File: src/rtl/dmem_param.sv
// Parametrised single-port data memory: clear sweep after reset, registered read with valid strobe,
// ready flag and out-of-range error strobe. Optional write-first bypass via DMEM_BYPASS_EN.
module dmem_param #(
    parameter int                DATA_W   = 8,
    parameter int                ADDR_W   = 8,
    parameter int                DEPTH    = 256,
    parameter logic [DATA_W-1:0] INIT_VAL = {DATA_W{1'b0}}
) (
    input  logic              clk,
    input  logic              Reset,
    input  logic [ADDR_W-1:0] address,
    input  logic [DATA_W-1:0] WriteD,
    input  logic              MemRead,
    input  logic              MemWrite,
    output logic [DATA_W-1:0] ReadD,
    output logic              ReadValid,
    output logic              Ready,
    output logic              Err
);

    localparam logic [ADDR_W:0]   DEPTH_X  = (ADDR_W + 1)'(DEPTH);
    localparam logic [ADDR_W-1:0] LAST_PTR = ADDR_W'(DEPTH - 1);

    typedef enum logic [0:0] {
        ST_INIT = 1'b0,
        ST_RUN  = 1'b1
    } state_t;

    state_t            state_r;
    state_t            state_next_s;
    logic [ADDR_W-1:0] ptr_r;
    logic [DATA_W-1:0] mem_r [0:DEPTH-1];

    logic              in_range_s;
    logic              run_s;
    logic              rd_req_s;
    logic              any_req_s;
    logic              mem_we_s;
    logic [ADDR_W-1:0] mem_waddr_s;
    logic [DATA_W-1:0] mem_wdata_s;
    logic [DATA_W-1:0] rd_data_s;

    // Next-state: the sweep ends on the edge that clears the last word.
    always_comb begin
        state_next_s = state_r;
        case (state_r)
            ST_INIT: begin
                if (ptr_r == LAST_PTR) begin
                    state_next_s = ST_RUN;
                end else begin
                    state_next_s = ST_INIT;
                end
            end
            ST_RUN:  state_next_s = ST_RUN;
            default: state_next_s = ST_INIT;
        endcase
    end

    // State and sweep pointer registers.
    always_ff @(posedge clk) begin
        if (Reset) begin
            state_r <= ST_INIT;
            ptr_r   <= {ADDR_W{1'b0}};
        end else begin
            state_r <= state_next_s;
            if (state_r == ST_INIT) begin
                ptr_r <= ptr_r + {{(ADDR_W-1){1'b0}}, 1'b1};
            end
        end
    end

    // Request decode and the single write port shared by the sweep and the core.
    always_comb begin
        in_range_s  = ({1'b0, address} < DEPTH_X);
        run_s       = (state_r == ST_RUN);
        rd_req_s    = run_s && MemRead;
        any_req_s   = run_s && (MemRead || MemWrite);
        mem_we_s    = 1'b0;
        mem_waddr_s = ptr_r;
        mem_wdata_s = INIT_VAL;
        if (Reset) begin
            mem_we_s = 1'b0;
        end else if (state_r == ST_INIT) begin
            mem_we_s = 1'b1;
        end else if (MemWrite && in_range_s) begin
            mem_we_s    = 1'b1;
            mem_waddr_s = address;
            mem_wdata_s = WriteD;
        end else begin
            mem_we_s = 1'b0;
        end
    end

    // Read data selection; out-of-range reads return zero.
    always_comb begin
        rd_data_s = {DATA_W{1'b0}};
        if (in_range_s) begin
`ifdef DMEM_BYPASS_EN
            if (MemWrite) begin
                rd_data_s = WriteD;
            end else begin
                rd_data_s = mem_r[address];
            end
`else
            rd_data_s = mem_r[address];
`endif
        end else begin
            rd_data_s = {DATA_W{1'b0}};
        end
    end

    // Storage array; contents survive reset and are cleared by the sweep instead.
    always_ff @(posedge clk) begin
        if (mem_we_s) begin
            mem_r[mem_waddr_s] <= mem_wdata_s;
        end
    end

    // Registered outputs, all aligned to the cycle after the request.
    always_ff @(posedge clk) begin
        if (Reset) begin
            ReadD     <= {DATA_W{1'b0}};
            ReadValid <= 1'b0;
            Ready     <= 1'b0;
            Err       <= 1'b0;
        end else begin
            ReadValid <= rd_req_s;
            Err       <= any_req_s && !in_range_s;
            Ready     <= (state_next_s == ST_RUN);
            if (rd_req_s) begin
                ReadD <= rd_data_s;
            end
        end
    end

endmodule

File: config.mk
export PLATFORM = asap7
export DESIGN_NAME = dmem_param
export DESIGN_NICKNAME = d
export VERILOG_FILES = /design/src/rtl/dmem_param.sv
export SDC_FILE = /design/constraint.sdc
export NUM_CORES = 2
export LEC_CHECK = 0
export BUFFER_PORTS_ARGS = -buffer_cell BUFx2_ASAP7_75t_R
export CORE_MARGIN = 2
export CORE_UTILIZATION = 64
export CORNER = BC
export DETAILED_ROUTE_END_ITERATION = 6
export PLACE_DENSITY = 0.87
export SLEW_MARGIN = 20
export SYNTH_ARGS = -nofsm -noshare
export SYNTH_HDL_FRONTEND = slang
export SYNTH_SLANG_ARGS = --single-unit
export TNS_END_PERCENT = 30
File: constraint.sdc
# times in ps, capacitances in fF
create_clock -name clk -period 306 [get_ports clk]
set_clock_uncertainty 15 [all_clocks]
set_input_delay 15.3 -clock clk [delete_from_list [all_inputs] [get_ports clk]]
set_output_delay 15.3 -clock clk [all_outputs]
set_load 0.5 [all_outputs]
* Word-level counts from Yosys, hierarchy flattened
Memories as Yosys holds them, arrays and structs flattened. A register that Yosys moved wholly into a read port is not among the register bits.
Cells that the tools add are included.
** Storage, ports and cells
- Register bits after elaboration :: 10
- Bits in latches :: 0
- Memory bits (writable) :: 2048
- ROM bits :: 0
- Input port bits :: 20
- Output and inout port bits :: 11
- Word-level logic and storage cells :: 21
- Memories :: 1
** Memories
- mem_r :: words 256, width 8, read ports 1, clocked after memory_dff 1, write ports 1, line 32 : logic [DATA_W-1:0] mem_r [0:DEPTH-1];
** Operators by class
- Add/sub/neg operators :: 1
- Multiply operators :: 0
- Div/mod/pow operators :: 0
- Magnitude comparators :: 0
- Equal/unequal tests :: 1
- Shift operators :: 0
- Multiplexer cells :: 13
- Bitwise logic cells :: 1
- Reductions and logical operators :: 1
** Operators with widths (number)
- two-way mux 8 bit :: 6
- adder 8 x 1 -> 8 bit, second input constant :: 1
- equality test 8 bit, second input constant :: 1
- two-way mux 1 bit :: 6
- case mux 1 bit (2 select lines) :: 1
- logical AND 1 bit :: 1
- NOT 1 bit :: 1

* Logic depth before layout (Yosys ltp)
- Word-level depth :: 5
- Depth in mapped cells :: 13

* Least setup slack after synthesis
Ideal clock, no wire load.
- Kind :: reg2reg
- From :: register Ready (netlist name)
- To :: memory mem_r[186][5]
- Setup time :: 15.1 ps
- Arrival time :: 258.4 ps
- Setup slack :: 17.6 ps
- Cell stages (with the launch flop) :: 13
- Period minus slack after synthesis :: 288.4 ps
- Cells stage by stage :: DFFHQNx1 -> BUFx6f -> INVx5 -> AND3x1 -> BUFx6f -> AND2x2 -> OAI21x1 -> NOR2x2 -> BUFx6f -> NAND2x1 -> BUFx4f -> NAND2x1 -> OA21x2
** RTL lines (line)
- end: declaration :: 32

==> results.cfg <==
[sta]
fmax_ghz = 3.159
post-route-period-util = 1.035
final.min_clock_period_ps = 316.6
slew_violations = 0
final-hold-violation-count = 0
postLayoutSetupSlackWorst_ps = -10.57
maxSlewHeadroom = 0.5485
timing.final.setup_violations = 90
rsz0062_at_grt = yes
tightest_slew_ps = 144.5

[global_routing]
grt.m3_usage = 0.3250
grt_pass1_vias = 90680
global_route.usage.total = 0.1601
groute.layer.m2.usage = 0.3677
grt_util_m4 = 0.05410
grt.busiest_layer = M2
grt_first_pass_wirelength_mm = 53.21
grt_start_max_net_pins = 65
grt_remaining_overflow = 0

[die]
ioPinCount = 31
initial_utilization = 0.6437
core_region_area_mm2 = 0.002215
fp.dieArea_mm2 = 0.002621
std_cell_rows = 174
die_w_um = 51.20
die_h_um = 51.20

[synthesis]
synth_xor_xnor_area_share = 0.0002250
synth_comb_area_leader = compound AO/OA/AOI/OAI gates
synth_cell_type_count = 42
synth-seq-cells = 2066
synth.cell_area_mm2 = 0.001426
area_share_of_fa_ha_maj_cells_after_synthesis = 0
post_synthesis_share_of_cell_area_spent_on_and_or_nand_and_nor_gates = 0.2153
synth_compound_gate_area_share = 0.2841
ys_warn_count = 1
synthMostInstantiatedCell = NAND2x1
synth-seq-area-share = 0.4226
synth.top_cell.area_share = 0.4226
synth_cells = 11030
synth.largest_area_cell = DFFHQNx1
mappedNetlistNets = 11050
synthesis.area_per_instance_um2 = 0.1292
synth_commonest_cells = NAND2x1, DFFHQNx1, OA21x2, AO21x1, BUFx2
synthArstFlopShare = 0
cells_taking_the_most_area_after_synthesis = DFFHQNx1, NAND2x1, OA21x2, AO21x1, OA211x2
synth_flop_cell = DFFHQNx1

[critical_path]
worst_ep_required_time_ps = 362
timing.critical_path.arrival_ps = 373
timing.critical_path.fanout_max = 29
critical_path.endpoint_type = register
path_class = reg -> reg
worst_setup_path_start_kind = register

[placed_design]
port-buffer-count = 29
place_area_mm2 = 0.001461
dp_cells = 11320
place.gp.congestion = 0.6328
total_half_perimeter_wirelength_after_legalization_and_detailed_placement_mm = 24.82

[cells_and_area]
final_layout_size_suffix_gt1_frac = 0.3742
finalNetCount = 11140
stdcell_area_mm2 = 0.001537
finalCoreUtilization = 0.6942
flow.area_growth_from_synthesis_pct = 7.845
layout.cells.non_filler = 11640
antenna-diode-count = 0

[hold_path]
hold_path.class = in -> reg

[job]
maxCapViolCount = 0

[power]
total_power_per_unit_cell_area_mw_per_mm2 = 13750
leakagePower_nw = 1171
vdd_ir_drop_max_v = 0.01127

[routing]
pre_repair_dr_iteration_count = 5
num_vias = 104700
detail-route-antenna-nets = 0
drt_drc_violations_left = 0
drt_first_iter_violations = 2880
postRouteWirelength_mm = 36.85
via_per_inst = 8.997
post_drt_wl_per_cell_um = 3.167

[cts]
tritoncts = done
worst_skew_pair.late_latency_ps = 94
cts-root-buf = BUFx16f
cts-htree-levels = 3
cts_buffer_depth = 3
cts_made_buffers = 102
clock-sinks = 2066
clkSlewWorstSetupHoldPaths_ps = 20

[outcome]
outcome = complete, but fails checks
violations_in_the_final_reports = negative setup slack
[layer usage]
| metal | up-vias | routed length, µm |
|---|---|---|
| M5 | 69 | 1183 |
| M2 | 56390 | 11020 |
| M3 | 9911 | 17620 |
| M6 | 0 | 170 |
| M7 | - | 0 |
| M1 | 37440 | - |
| M4 | 887 | 6856 |
[kinds of logic (layout without fill, tap and decap cells)]
logic type	count (synthesis)	in the layout
flip-flops	2066	2066
XOR/XNOR	2	2
other	1	1
AO/OA/AOI/OAI	3826	3826
AND/OR/NAND/NOR	3420	3431
buffers and inverters	1715	1875
[final cells by class]
cell class | count | area [µm²]
Inverter | 677 | 29.85
Fill cell | 9460 | 677.3
Timing Repair Buffer | 1011 | 114.7
Sequential cell | 2066 | 602.5
Multi-Input combinational cell | 7259 | 717.1
Clock buffer | 154 | 55.11
Tie cell | 1 | 0.04374
Clock inverter | 33 | 5.453
Tap cell | 436 | 12.71
[worst paths after layout]
path / start / end / depth (start not counted) / slack [ps]
worst max-delay path: Ready$_SDFF_PP0_ / mem_r[96][1]$_DFFE_PP_ / 8 / -11
worst min register to register: mem_r[65][2]$_DFFE_PP_ / mem_r[65][2]$_DFFE_PP_ / 1 / 21
worst max register to register: Ready$_SDFF_PP0_ / mem_r[96][1]$_DFFE_PP_ / 8 / -11
worst min-delay path: WriteD[0] / mem_r[222][0]$_DFFE_PP_ / 7 / 19
[critical path, stage by stage, from the launching register on]
cell	delay [ps]
DFFHQNx2	52
INVx5	9
AND3x4	23
BUFx6f	16
BUFx3	23
AND2x6	32
BUFx6f	27
BUFx3	28
OA21x2	17
[metrics by stage]
stage          setup slack (ps)  hold slack (ps)  total power [mW]  setup TNS [ps]
4_1_cts                  -3.138            1.721             21.06          -14.57
5_1_grt                  -9.104            17.39             21.36          -402.1
6_report                 -10.57            19.34             21.14          -177.4
3_5_place_dp             -23.58            20.76             12.16           -2097
3_3_place_gp             -22.16            20.46             12.15           -1775
2_1_floorplan             17.56            6.271             11.82               0
[power breakdown]
group	leakage (nW)	internal, mW	switching [mW]	total, mW
combinational	827	0.715	0.815	1.53
sequential	284	10.3	0.0582	10.3
clock	59.6	5.48	3.81	9.29
[flip-flops by register name, summed over array words and instances, names as in the netlist]
name and cells:
mem_r 2048, ReadD 8, Ready 1, ptr_r 8, ReadValid 1
[placed cells by master, fill, tap and decap left out, types with 14 or more instances in the layout]
cell	instances
INVx1	672
BUFx4f	17
AO21x1	1085
OA211x2	714
OA33x2	48
OR4x1	122
BUFx24	112
AO221x1	56
AND3x1	418
BUFx3	471
AND2x2	195
BUFx6f	414
OAI21x1	68
DFFHQNx1	2065
OR3x1	24
AO33x2	21
OA221x2	18
NAND2x1	2084
BUFx2	116
NOR2x1	233
AOI211x1	139
OA21x2	1640
OR2x2	186
NAND2x2	104
AOI21x1	14
NOR2x2	30
[repair_timing]
action                                  4_1_cts  5_1_grt
endpoints found under the setup margin       53      858
setup buffers                                 4       33
pin swaps                                     1       29
hold buffers                                 76        0
gates cloned                                  0       18
hold endpoints to repair                   1689        0
resized for setup                             6       82
(Power assumes the default switching activity.)
